[src/rtl/load_store_unit.sv]
// Byte-wide memory load/store unit: serves byte and little-endian halfword requests one at a time.
// Optional build macro LSU_ALIGN_CHECK_EN rejects odd-address halfwords with resp_err instead of executing them.
module load_store_unit #(
  parameter int ADDR_W = 8
) (
  input  logic              clk,
  input  logic              rst,
  input  logic              req_valid,
  output logic              req_ready,
  input  logic              req_we,
  input  logic              req_half,
  input  logic [ADDR_W-1:0] req_addr,
  input  logic [15:0]       req_wdata,
  output logic              resp_valid,
  input  logic              resp_ready,
  output logic [15:0]       resp_rdata,
  output logic              resp_err,
  output logic              mem_read,
  output logic              mem_write,
  output logic [ADDR_W-1:0] mem_address,
  output logic [7:0]        mem_wdata,
  input  logic [7:0]        mem_rdata
);

  typedef enum logic [1:0] {IDLE, ACC0, ACC1, RESP} state_t;

  state_t            state_q, state_d;
  logic              we_q, we_d;
  logic              half_q, half_d;
  logic [ADDR_W-1:0] addr_q, addr_d;
  logic [15:0]       wdata_q, wdata_d;
  logic [15:0]       rdata_q, rdata_d;
  logic              err_q, err_d;
  logic              misaligned;

`ifdef LSU_ALIGN_CHECK_EN
  assign misaligned = req_half & req_addr[0];
`else
  assign misaligned = 1'b0;
`endif

  always_ff @(posedge clk or posedge rst) begin
    if (rst) begin
      state_q <= IDLE;
      we_q    <= 1'b0;
      half_q  <= 1'b0;
      addr_q  <= '0;
      wdata_q <= '0;
      rdata_q <= '0;
      err_q   <= 1'b0;
    end else begin
      state_q <= state_d;
      we_q    <= we_d;
      half_q  <= half_d;
      addr_q  <= addr_d;
      wdata_q <= wdata_d;
      rdata_q <= rdata_d;
      err_q   <= err_d;
    end
  end

  always_comb begin
    state_d     = state_q;
    we_d        = we_q;
    half_d      = half_q;
    addr_d      = addr_q;
    wdata_d     = wdata_q;
    rdata_d     = rdata_q;
    err_d       = err_q;
    req_ready   = 1'b0;
    resp_valid  = 1'b0;
    resp_rdata  = '0;
    resp_err    = 1'b0;
    mem_read    = 1'b0;
    mem_write   = 1'b0;
    mem_address = '0;
    mem_wdata   = '0;
    case (state_q)
      IDLE: begin
        req_ready = 1'b1;
        if (req_valid) begin
          we_d    = req_we;
          half_d  = req_half;
          addr_d  = req_addr;
          wdata_d = req_wdata;
          rdata_d = '0;
          err_d   = misaligned;
          state_d = misaligned ? RESP : ACC0;
        end
      end
      ACC0: begin
        mem_address = addr_q;
        if (we_q) begin
          mem_write = 1'b1;
          mem_wdata = wdata_q[7:0];
        end else begin
          mem_read      = 1'b1;
          rdata_d[7:0]  = mem_rdata;
        end
        state_d = half_q ? ACC1 : RESP;
      end
      ACC1: begin
        // Upper byte lives at the next address; the adder wraps at the top of memory.
        mem_address = addr_q + ADDR_W'(1);
        if (we_q) begin
          mem_write = 1'b1;
          mem_wdata = wdata_q[15:8];
        end else begin
          mem_read      = 1'b1;
          rdata_d[15:8] = mem_rdata;
        end
        state_d = RESP;
      end
      RESP: begin
        resp_valid = 1'b1;
        resp_rdata = rdata_q;
        resp_err   = err_q;
        if (resp_ready) state_d = IDLE;
      end
      default: state_d = IDLE;
    endcase
  end

endmodule

[config.mk]
export PLATFORM = ihp-sg13g2
export DESIGN_NAME = load_store_unit
export DESIGN_NICKNAME = d
export VERILOG_FILES = /design/src/rtl/load_store_unit.sv
export SDC_FILE = /design/constraint.sdc
export NUM_CORES = 1
export LEC_CHECK = 0
export ABC_CLOCK_PERIOD_IN_PS = 1350
export BUFFER_PORTS_ARGS = -buffer_cell sg13g2_buf_4
export CAP_MARGIN = 20
export CORE_MARGIN = 17
export CORE_UTILIZATION = 45
export CTS_CLUSTER_SIZE = 6
export DETAILED_ROUTE_END_ITERATION = 8
export PLACE_DENSITY = 0.82
export SLEW_MARGIN = 25
export SYNTH_ARGS = -nofsm -noshare
export SYNTH_HDL_FRONTEND = slang
export SYNTH_SLANG_ARGS = --single-unit
[constraint.sdc]
create_clock -name clk -period 1.35 [get_ports clk]
set_input_delay 0.135 -clock clk [delete_from_list [all_inputs] [get_ports clk]]
set_output_delay 0.135 -clock clk [all_outputs]
set_load 0.005 [all_outputs]
Word level (Yosys, flattened, before mapping)
Cells that the tools add are included.
- $add $sub $neg: 1
- eq/ne operators: 7
- mux-type cells: 19
- reductions and logical operators: 8
- operators with widths (cell ; count):
    8-bit one-hot mux with 2 select lines ; 4
    16-bit 2-to-1 mux ; 2
    8-bit 2-to-1 mux ; 3
    8-bit by 1-bit adder with 8-bit output (second input constant) ; 1
    2-bit != test (second input constant) ; 4
    2-bit one-hot mux with 4 select lines ; 1
    1-bit 2-to-1 mux ; 7
    3-bit AND reduction ; 2
    2-bit equality test (second input constant) ; 2
    2-bit 2-to-1 mux ; 2
    2-bit AND reduction ; 2
    2-bit nonzero test ; 2
    2-bit by 1-bit equality test with 1-bit output (second input constant) ; 1
    2-bit logical NOT ; 1
    2-bit OR reduction ; 1
- bits in registers: 44
- bits of input ports: 38
- output and inout bits: 37

Depth between registers and ports, before layout
Gate-level depths: netlist of the first run.
- depth in word-level cells: 3
- gate-level depth with buffers: 6

Least setup slack after synthesis of the first run
No wires, ideal clock.
- kind: register to register
- start point: reg state_q[1]
- end point: reg addr_q[0]
- setup time: 0.119 ns
- data arrival time: 0.785 ns
- slack: 0.446 ns
- cell stages (with the launch flop): 7
- path buffers: 3
- clock period less this slack: 0.904 ns
- cell sequence: dfrbpq_1 buf_8 nor2_2 nand2_2 buf_4 buf_8 mux2_1
- cells in the longest elaborated chain, start to end: 2
- ends and longest elaborated chain (what ; RTL line ; text):
    start, declared ; 27 ; state_t state_q, state_d;
    start signal, assigned ; 52 ; state_q <= state_d;
    2-bit logical NOT ; 78 ; case (state_q)
    2-bit AND reduction (no source line) ; n/a ;
    end signal, assigned ; 55 ; addr_q <= addr_d;
    end, declared ; 30 ; logic [ADDR_W-1:0] addr_q, addr_d;
Every way passes these cells.
A chain may end at the register's enable or synchronous reset.

Final worst setup path of the first run
- start point: reg state_q[0]
- end point: out mem_wdata[4]
- cells in the longest elaborated chain, start to end: 2
- ends and longest elaborated chain (what ; RTL line ; text):
    2-bit equality test or 2-bit by 1-bit equality test with 1-bit output (tied branches) ; 78 ;
    8-bit one-hot mux with 2 select lines * ; 78 ;
    end, declared ; 21 ; output logic [7:0] mem_wdata,
Every way passes the cells marked *; elsewhere a longest branch is shown, timed or not.

==> results of run 1 <==
==> cell type report <==
cell class | instances | area [um^2] | area share (%)
tie | 1 | 7.26 | 0.133
clock inverter | 4 | 21.8 | 0.398
inverter | 24 | 132 | 2.42
multi-input combinational | 138 | 1700 | 31.1
clock buffer | 9 | 131 | 2.39
sequential | 44 | 2160 | 39.4
timing repair buffer | 102 | 1320 | 24.2
==> per-layer routing <==
layer	routed length (um)	vias up	global-route usage, %
Metal5	0	-	0
Metal4	221	0	0.165
Metal3	3280	34	9.59
Metal2	4860	837	19.8
Metal1	-	982	-
==> stage by stage <==
| step | power [uW] | instances | instance area (um^2) |
|---|---|---|---|
| floorplan | 4100 | 223 | 4160 |
| global placement | 4980 | 306 | 5250 |
| detailed placement | 5060 | 306 | 5250 |
| CTS | 5600 | 319 | 5410 |
| global route | 5970 | 322 | 5470 |
| finish | 5630 | 322 | 5470 |
==> report_power, final <==
| part | switching (uW) | total [uW] | internal (uW) |
|---|---|---|---|
| registers | 295 | 2950 | 2650 |
| clock network | 272 | 525 | 253 |
| logic | 844 | 2160 | 1320 |
==> logic make-up after synthesis <==
| logic type | Yosys count | synth area share (%) |
|---|---|---|
| compound gates | 35 | 8.33 |
| xor+xnor | 4 | 1.40 |
| buf+inv | 40 | 7.37 |
| flops | 44 | 51.8 |
| mux | 42 | 18.3 |
| other cells | 1 | 0.175 |
| simple gates | 57 | 12.6 |
==> Yosys cell counts <==
library cell,instances,area [um^2]
dfrbpq_1,44,2160
mux2_1,42,762
inv_1,24,131
and2_1,18,163
a21oi_1,17,154
a22oi_1,10,108
buf_1,10,72.6
nand2_1,9,65.3
nor2_1,8,58.1
nand3_1,6,54.4
o21ai_1,5,45.4
nand3b_1,4,50.8
a21o_1,3,38.1
buf_8,3,70.8
nand4_1,3,32.7
xor2_1,3,43.5
buf_2,2,18.1
nand2b_1,2,18.1
and3_1,1,12.7
and4_1,1,14.5
buf_4,1,14.5
nand2_2,1,10.9
nor2_2,1,10.9
nor2b_1,1,9.07
nor2b_2,1,12.7
nor3_1,1,9.07
tielo,1,7.26
xnor2_1,1,14.5
==> worst max-delay path: cells and delay by family, from the launching register on <==
kind | cells | cell delay (ps)
DFF | 1 | 240
AOI/OAI and AO/OA | 1 | 80
and+or+nand+nor | 2 | 240
buffers and inverters | 3 | 320
==> worst paths after layout <==
check | endpoint | cells past startpoint | slack (ps)
setup reg to reg | wdata_q[3] | 5 | 270
min in group asynchronous | we_q | 2 | 250
hold / removal | state_q[1] | 2 | 70
setup / recovery | mem_wdata[4] | 6 | 90
max in group asynchronous | rdata_q[3] | 4 | 730
hold reg to reg | wdata_q[9] | 1 | 320
==> sequential cells by signal, indices dropped and copies added, names as in the netlist <==
name and flops:
addr_q 8, half_q 1, rdata_q 16, state_q 2
wdata_q 16, we_q 1
==> repair_timing <==
item,CTS,global route
endpoints found under the setup margin,9,14
pin swaps,0,1
gates resized for setup,3,10
setup buffers,0,3
==> flow_metrics.tcl, run 1 <==
set metrics [dict create \
    p_per_area_nw_per_um2 1030 \
    grtUsageTotal_pct 7.04 \
    ios 75 \
    path_class "flip-flop to primary output" \
    dp_slack_ps 165 \
    final_core_util_pct 63.2 \
    cp-end-kind "primary output" \
    portBuffers 73 \
    drc 0 \
    holdBufCountCts 0 \
    final.min_clock_period_ps 1260 \
    ir_drop_mv 6.74 \
    drive_gt1_share_pct 31.4 \
    status "finished clean" \
    cp.arrival_ps 1120 \
    ys_types 28 \
    clockRootBuffer "buf_4" \
    fillers 437 \
    drv_cap 0 \
    start_util_pct 48.0 \
    cts_sinks 44 \
    ctsHtreeMaxLevel 3 \
    fmax_ghz 0.797 \
    die_w_um 130 \
    critPathMaxStageDelay_ps 240 \
    cts.clk_slew.worst_paths_ps 40 \
    final_hold_viol_count 0 \
    place_congestion 0.500 \
    crit_fanout 8 \
    die_area_um2 16900 \
    ant_nets 0 \
    cts_made_buffers 9 \
    holdWs_ps 67.8 \
    synth_nets 261 \
    cp.required_ps 1220 \
    firstDrtPassIters 4 \
    crit_chain "buf_8 -> nor2b_2 -> buf_8 -> a22oi_1 -> nor2_2 -> buf_4" \
    viasPerCell 5.75 \
    gr-total-overflow 0 \
    cts_tree "built" \
    wire_per_inst_um 26.0 \
    drv_fanout 0 \
    min_from "resp_ready" \
    path_common_cell "buf_8" \
    synth_cells 223 \
    cts.path.max_buffers 2 \
    nets 358 \
    layout_common_cells "83 x buf_4, 43 x dfrbpq_1, 42 x mux2_1, 27 x inv_1" \
    tap_cells 0 \
    clock-skew-final_ps 2.48 \
    tns_ps 0 \
    finalWorstSetupSlack_ps 94.6 \
    grt_pass1_wl_um 13200 \
    wirelength_um 8360 \
    slew_viol_final 0 \
    max_slew_margin_pct 92.1 \
    num_antenna_cells 0 \
    syn_area_um2 4160 \
    grt_antenna_before_repair 0 \
    rsz0062_at_grt "no" \
    syn_avg_cell_area_um2 18.6 \
    vias 1853 \
    r2r-start "state_q[0]" \
    crit_path_start "state_q[0]" \
    startpoint_type "flip-flop" \
    setup_viol_count_final 0 \
    yosys_warnings 1 \
    hold_path_class "input pin to flip-flop" \
    grt_pass1_vias 1935 \
    hpwl_um 6890 \
    finalCritPeriodShare_pct 93.0 \
    layout-area-overhead-vs-synth_pct 31.6 \
    yosysSeqAreaShare_pct 51.8 \
    ys_seq_elements 44 \
    fp-row-count 24 \
    slowest_stage "dfrbpq_2" \
    leakage_uw 0.243 \
    grt_start_max_net_pins 9 \
    first_iter_violations 158 \
    die_height_um 130 \
    clk_latency_ps 220 \
    core_um2 8670 \
    worstMarginPinSlew_ps 198 \
    final_common_cell "buf_4" \
]
Note: power is estimated with default switching activity, not from simulation.
==> inputs of run 2 (changes only) <==
Settings changed: RECOVER_POWER set to 100.
==> flow_metrics.tcl, run 2 (same netlist as run 1, synthesis figures left out) <==
set metrics [dict create \
    cts_tree "built" \
    fillers 445 \
    drv_fanout 0 \
    max_slew_margin_pct 89.6 \
    die_area_um2 16900 \
    core_um2 8670 \
    drv_cap 0 \
    holdWs_ps 66.8 \
    final_hold_viol_count 0 \
    vias 1864 \
    slew_viol_final 0 \
    grt_start_max_net_pins 9 \
    ir_drop_mv 6.70 \
    fp-row-count 24 \
    hpwl_um 6890 \
    grt_pass1_wl_um 13200 \
    rr_worst_depth 5 \
    rr_endpoint "wdata_q[3]" \
    hold_path_class "input pin to flip-flop" \
    grtUsageTotal_pct 7.04 \
    drt-metal2-wl_um 4950 \
    dp.cells 306 \
    die_w_um 130 \
    layout-area-overhead-vs-synth_pct 31.2 \
    rsz0062_at_grt "no" \
    start_util_pct 48.0 \
    p_total_uw 5580 \
    grt_pass1_vias 1935 \
    first_iter_violations 121 \
    path_class "flip-flop to primary output" \
    die_height_um 130 \
    drc 0 \
    portBuffers 73 \
    hold_end "state_q[1]" \
    layout_common_cells "71 x buf_4, 43 x dfrbpq_1, 42 x mux2_1, 27 x inv_1, 23 x buf_1" \
    top_regs "rdata_q: 16 flops, wdata_q: 16 flops, addr_q: 8 flops" \
    hold_depth 2 \
    setup_viol_count_final 0 \
    final.min_clock_period_ps 1280 \
    crit_fanout 8 \
    ios 75 \
    gr-total-overflow 0 \
    r2r-start "state_q[0]" \
    viasPerCell 5.79 \
    cts_sinks 44 \
    clock-skew-final_ps 2.40 \
    num_antenna_cells 0 \
    startpoint_type "flip-flop" \
    cts_made_buffers 9 \
    ant_nets 0 \
    worstMarginPinSlew_ps 260 \
    tns_ps 0 \
    min_from "resp_ready" \
    final_common_cell "buf_4" \
    cts.clk_slew.worst_paths_ps 40 \
    wl_metal3_um 3290 \
    reg2reg_slack_ps 140 \
    status "finished clean" \
    nets 358 \
    cp.required_ps 1220 \
    wire_per_inst_um 26.0 \
    final_cells 322 \
    metal4_length_um 143 \
    place_congestion 0.500 \
    finalCritPeriodShare_pct 94.8 \
    p_per_area_nw_per_um2 1020 \
    ctsHtreeMaxLevel 3 \
    drive_gt1_share_pct 25.2 \
    fmax_ghz 0.782 \
    wirelength_um 8380 \
    firstDrtPassIters 4 \
    cp.arrival_ps 1140 \
    clk_latency_ps 230 \
    leakage_uw 0.240 \
    cp-end-kind "primary output" \
    clockRootBuffer "buf_4" \
    tap_cells 0 \
    cts.path.max_buffers 2 \
    grt_antenna_before_repair 0 \
]
run 2: repair_timing:
item	4_1_cts	5_1_grt
hold buffers	0	0
setup buffers	0	3
resized for setup	3	10
endpoints found under the setup margin	9	14
hold endpoints to repair	0	0
pin swaps	0	1
run 2: how the worst max path moves through the flow:
stage,cells past startpoint,startpoint,endpoint,slack (ps)
after global placement,6,state_q[0],mem_wdata[5],240
after global routing,6,state_q[0],mem_wdata[0],8
after CTS,6,state_q[0],mem_wdata[4],3
after detailed placement,6,state_q[0],mem_wdata[4],170
final,6,state_q[0],mem_wdata[0],70
after floorplan,1,rst,addr_q[0],240
run 2: metal layers:
layer | GRT usage (%) | part of all wire, %
Metal2 | 19.8 | 59
Metal3 | 9.59 | 39
Metal4 | 0.165 | 1.7
Metal5 | 0 | 0
run 2: power breakdown:
| group | switching (uW) | internal, uW |
|---|---|---|
| Combinational | 833 | 1270 |
| Clock | 273 | 253 |
| Sequential | 296 | 2650 |
run 2: layout make-up:
cell class              instances  area (um^2)  area share (%)
clock buffers                   9          131            2.40
clock inverters                 4         21.8           0.399
inverters                      24          132            2.43
multi-input cells             138         1690            31.0
flip-flops and latches         44         2160            39.6
tie cells                       1         7.26           0.133
repair buffers                102         1320            24.1
run 2: through the flow:
stage / utilization [%] / cell area (um^2) / worst slack [ps]
floorplan: - / 4160 / 239
global placement: 60.6 / 5250 / 238
detailed placement: 60.6 / 5250 / 165
CTS: 62.4 / 5410 / 3.28
global route: 62.9 / 5450 / 7.97
finish: 62.9 / 5450 / 70.5
run 2: worst max-delay path, cell delays in order (launching register included):
cell      delay, ps
dfrbpq_2        240
buf_8           100
nor2b_2         170
buf_1           110
a22oi_1          70
nor2_1          100
buf_4           120
==> inputs of run 3 (changes only) <==
Settings changed: BUFFER_PORTS_ARGS -buffer_cell sg13g2_buf_4 to -buffer_cell sg13g2_buf_2.
==> flow_metrics.tcl, run 3 (same netlist as run 1, synthesis figures left out) <==
set metrics [dict create \
    cts.path.max_buffers 2 \
    finalWorstSetupSlack_ps 95.9 \
    status "finished clean" \
    final_core_util_pct 57.6 \
    final_common_cell "buf_1" \
    p_per_area_nw_per_um2 1050 \
    die_height_um 130 \
    die_w_um 130 \
    path_class "flip-flop to primary output" \
    finalCritPeriodShare_pct 92.9 \
    layout-area-overhead-vs-synth_pct 19.9 \
    reg2reg_slack_ps 210 \
    path_buf_inv 3 \
    max_slew_margin_pct 90.7 \
    startpoint_type "flip-flop" \
    comb_power_share_pct 33.8 \
    start_util_pct 48.0 \
    intPower_uw 3880 \
    final.min_clock_period_ps 1250 \
    core_um2 8670 \
    holdWs_ps 59.5 \
    cts_sinks 44 \
    p_seq_share_pct 56.0 \
    clk_latency_ps 220 \
    cp.arrival_ps 1120 \
    die_area_um2 16900 \
    crit_chain "buf_2 -> nor2b_2 -> buf_4 -> a22oi_1 -> nor2_1 -> buf_1" \
    portBuffers 73 \
    wl_metal3_um 3410 \
    tns_ps 0 \
    fp-row-count 24 \
    crit_cells 6 \
    cts_made_buffers 9 \
    ir_drop_mv 14.5 \
    p_switching_uw 1360 \
    r2r-start "state_q[0]" \
    nets 362 \
    ant_nets 0 \
    cts_tree "built" \
    holdBufCountCts 0 \
    slew_viol_final 0 \
    clockRootBuffer "buf_4" \
    grt_pass1_wl_um 12700 \
    cts.clk_slew.worst_paths_ps 40 \
    slowest_stage "dfrbpq_2" \
    num_antenna_cells 0 \
    rr_worst_depth 4 \
    leakage_uw 0.257 \
    cp-end-kind "primary output" \
    critPathMaxStageDelay_ps 230 \
    drv_fanout 0 \
    cp.required_ps 1220 \
    rr_endpoint "wdata_q[4]" \
    clock-skew-final_ps 4.94 \
    gr-total-overflow 0 \
    layout_common_cells "62 x buf_1, 43 x dfrbpq_1, 43 x buf_2, 42 x mux2_1, 28 x inv_1" \
    place_congestion 0.498 \
    setup_viol_count_final 0 \
    grt_start_max_net_pins 9 \
    worstMarginPinSlew_ps 232 \
    drive_gt1_share_pct 17.2 \
    grt_pass1_vias 1885 \
    drc 0 \
    fmax_ghz 0.797 \
    ios 75 \
    rsz0062_at_grt "no" \
    hpwl_um 6790 \
    wirelength_um 8270 \
    crit_fanout 8 \
    firstDrtPassIters 5 \
    ctsHtreeMaxLevel 3 \
    first_iter_violations 116 \
    min_from "resp_ready" \
    viasPerCell 5.71 \
    sw_frac_of_total_pct 26.0 \
    hold_path_class "input pin to flip-flop" \
    vias 1863 \
    path_delay_family "buffers and inverters" \
    dp_slack_ps 215 \
    wire_per_inst_um 25.4 \
    grtUsageTotal_pct 6.76 \
    clock_power_share_pct 10.2 \
    drt-metal2-wl_um 4620 \
    grt_antenna_before_repair 0 \
    final_hold_viol_count 0 \
    tap_cells 0 \
    metal4_length_um 212 \
    top_regs "rdata_q: 16 flops, wdata_q: 16 flops, addr_q: 8 flops" \
    hold_end "state_q[1]" \
    drv_cap 0 \
    hold_depth 2 \
]
-- run 3: changes by cell type in the layout (fill, tap and decap cells not counted) --
cell           change
buf_1             +39
inv_2              -1
buf_8              -2
buf_2             +40
dlygate4sd2_1      -6
dlygate4sd1_1      -6
nor2_1             +1
inv_1              +1
buf_4             -61
nor2_2             -1
-- run 3: worst max-delay path by stage --
stage                from      endpoint
3_5_place_dp   state_q[0]  mem_wdata[2]
2_1_floorplan         rst     addr_q[0]
3_3_place_gp   state_q[0]  mem_wdata[2]
4_1_cts        state_q[0]  mem_wdata[2]
5_1_grt        state_q[0]  mem_wdata[0]
6_report       state_q[0]  mem_wdata[2]
-- run 3: power groups by stage --
stage / sequential (uW) / clock (uW) / combinational, uW
finish: 2940 / 533 / 1770
global route: 3000 / 599 / 1980
CTS: 2940 / 548 / 1860
detailed placement: 2960 / 0 / 1830
global placement: 2960 / 0 / 1780
floorplan: 2860 / 0 / 1240
-- run 3: cell type report --
| type | instances | area (um^2) |
|---|---|---|
| clock buffer | 9 | 131 |
| clock inverter | 4 | 21.8 |
| fill | 476 | 3680 |
| inverter | 24 | 131 |
| multi-input combinational | 138 | 1690 |
| sequential | 44 | 2160 |
| tie | 1 | 7.26 |
| timing repair buffer | 106 | 855 |
-- run 3: stage by stage --
step	instance area [um^2]	instances	power, uW
after CTS	5010	321	5350
after detailed placement	4850	308	4800
after global placement	4850	308	4730
after global routing	4990	326	5580
final	4990	326	5240
after floorplan	4160	223	4100
-- run 3: routing by layer --
metal   up-vias  part of all wire (%)  track usage (%)
Metal5        -                  0.27                0
Metal1      989                     -                -
Metal2      826                    56             17.9
Metal3       45                    41             10.1
Metal4        3                   2.6                0
-- run 3: timing repair --
action	CTS	global route
cloned	0	0
resized for setup	3	2
setup buffers	0	6
pin swaps	0	1
setup endpoints to repair	6	10
endpoints found under the hold margin	0	0
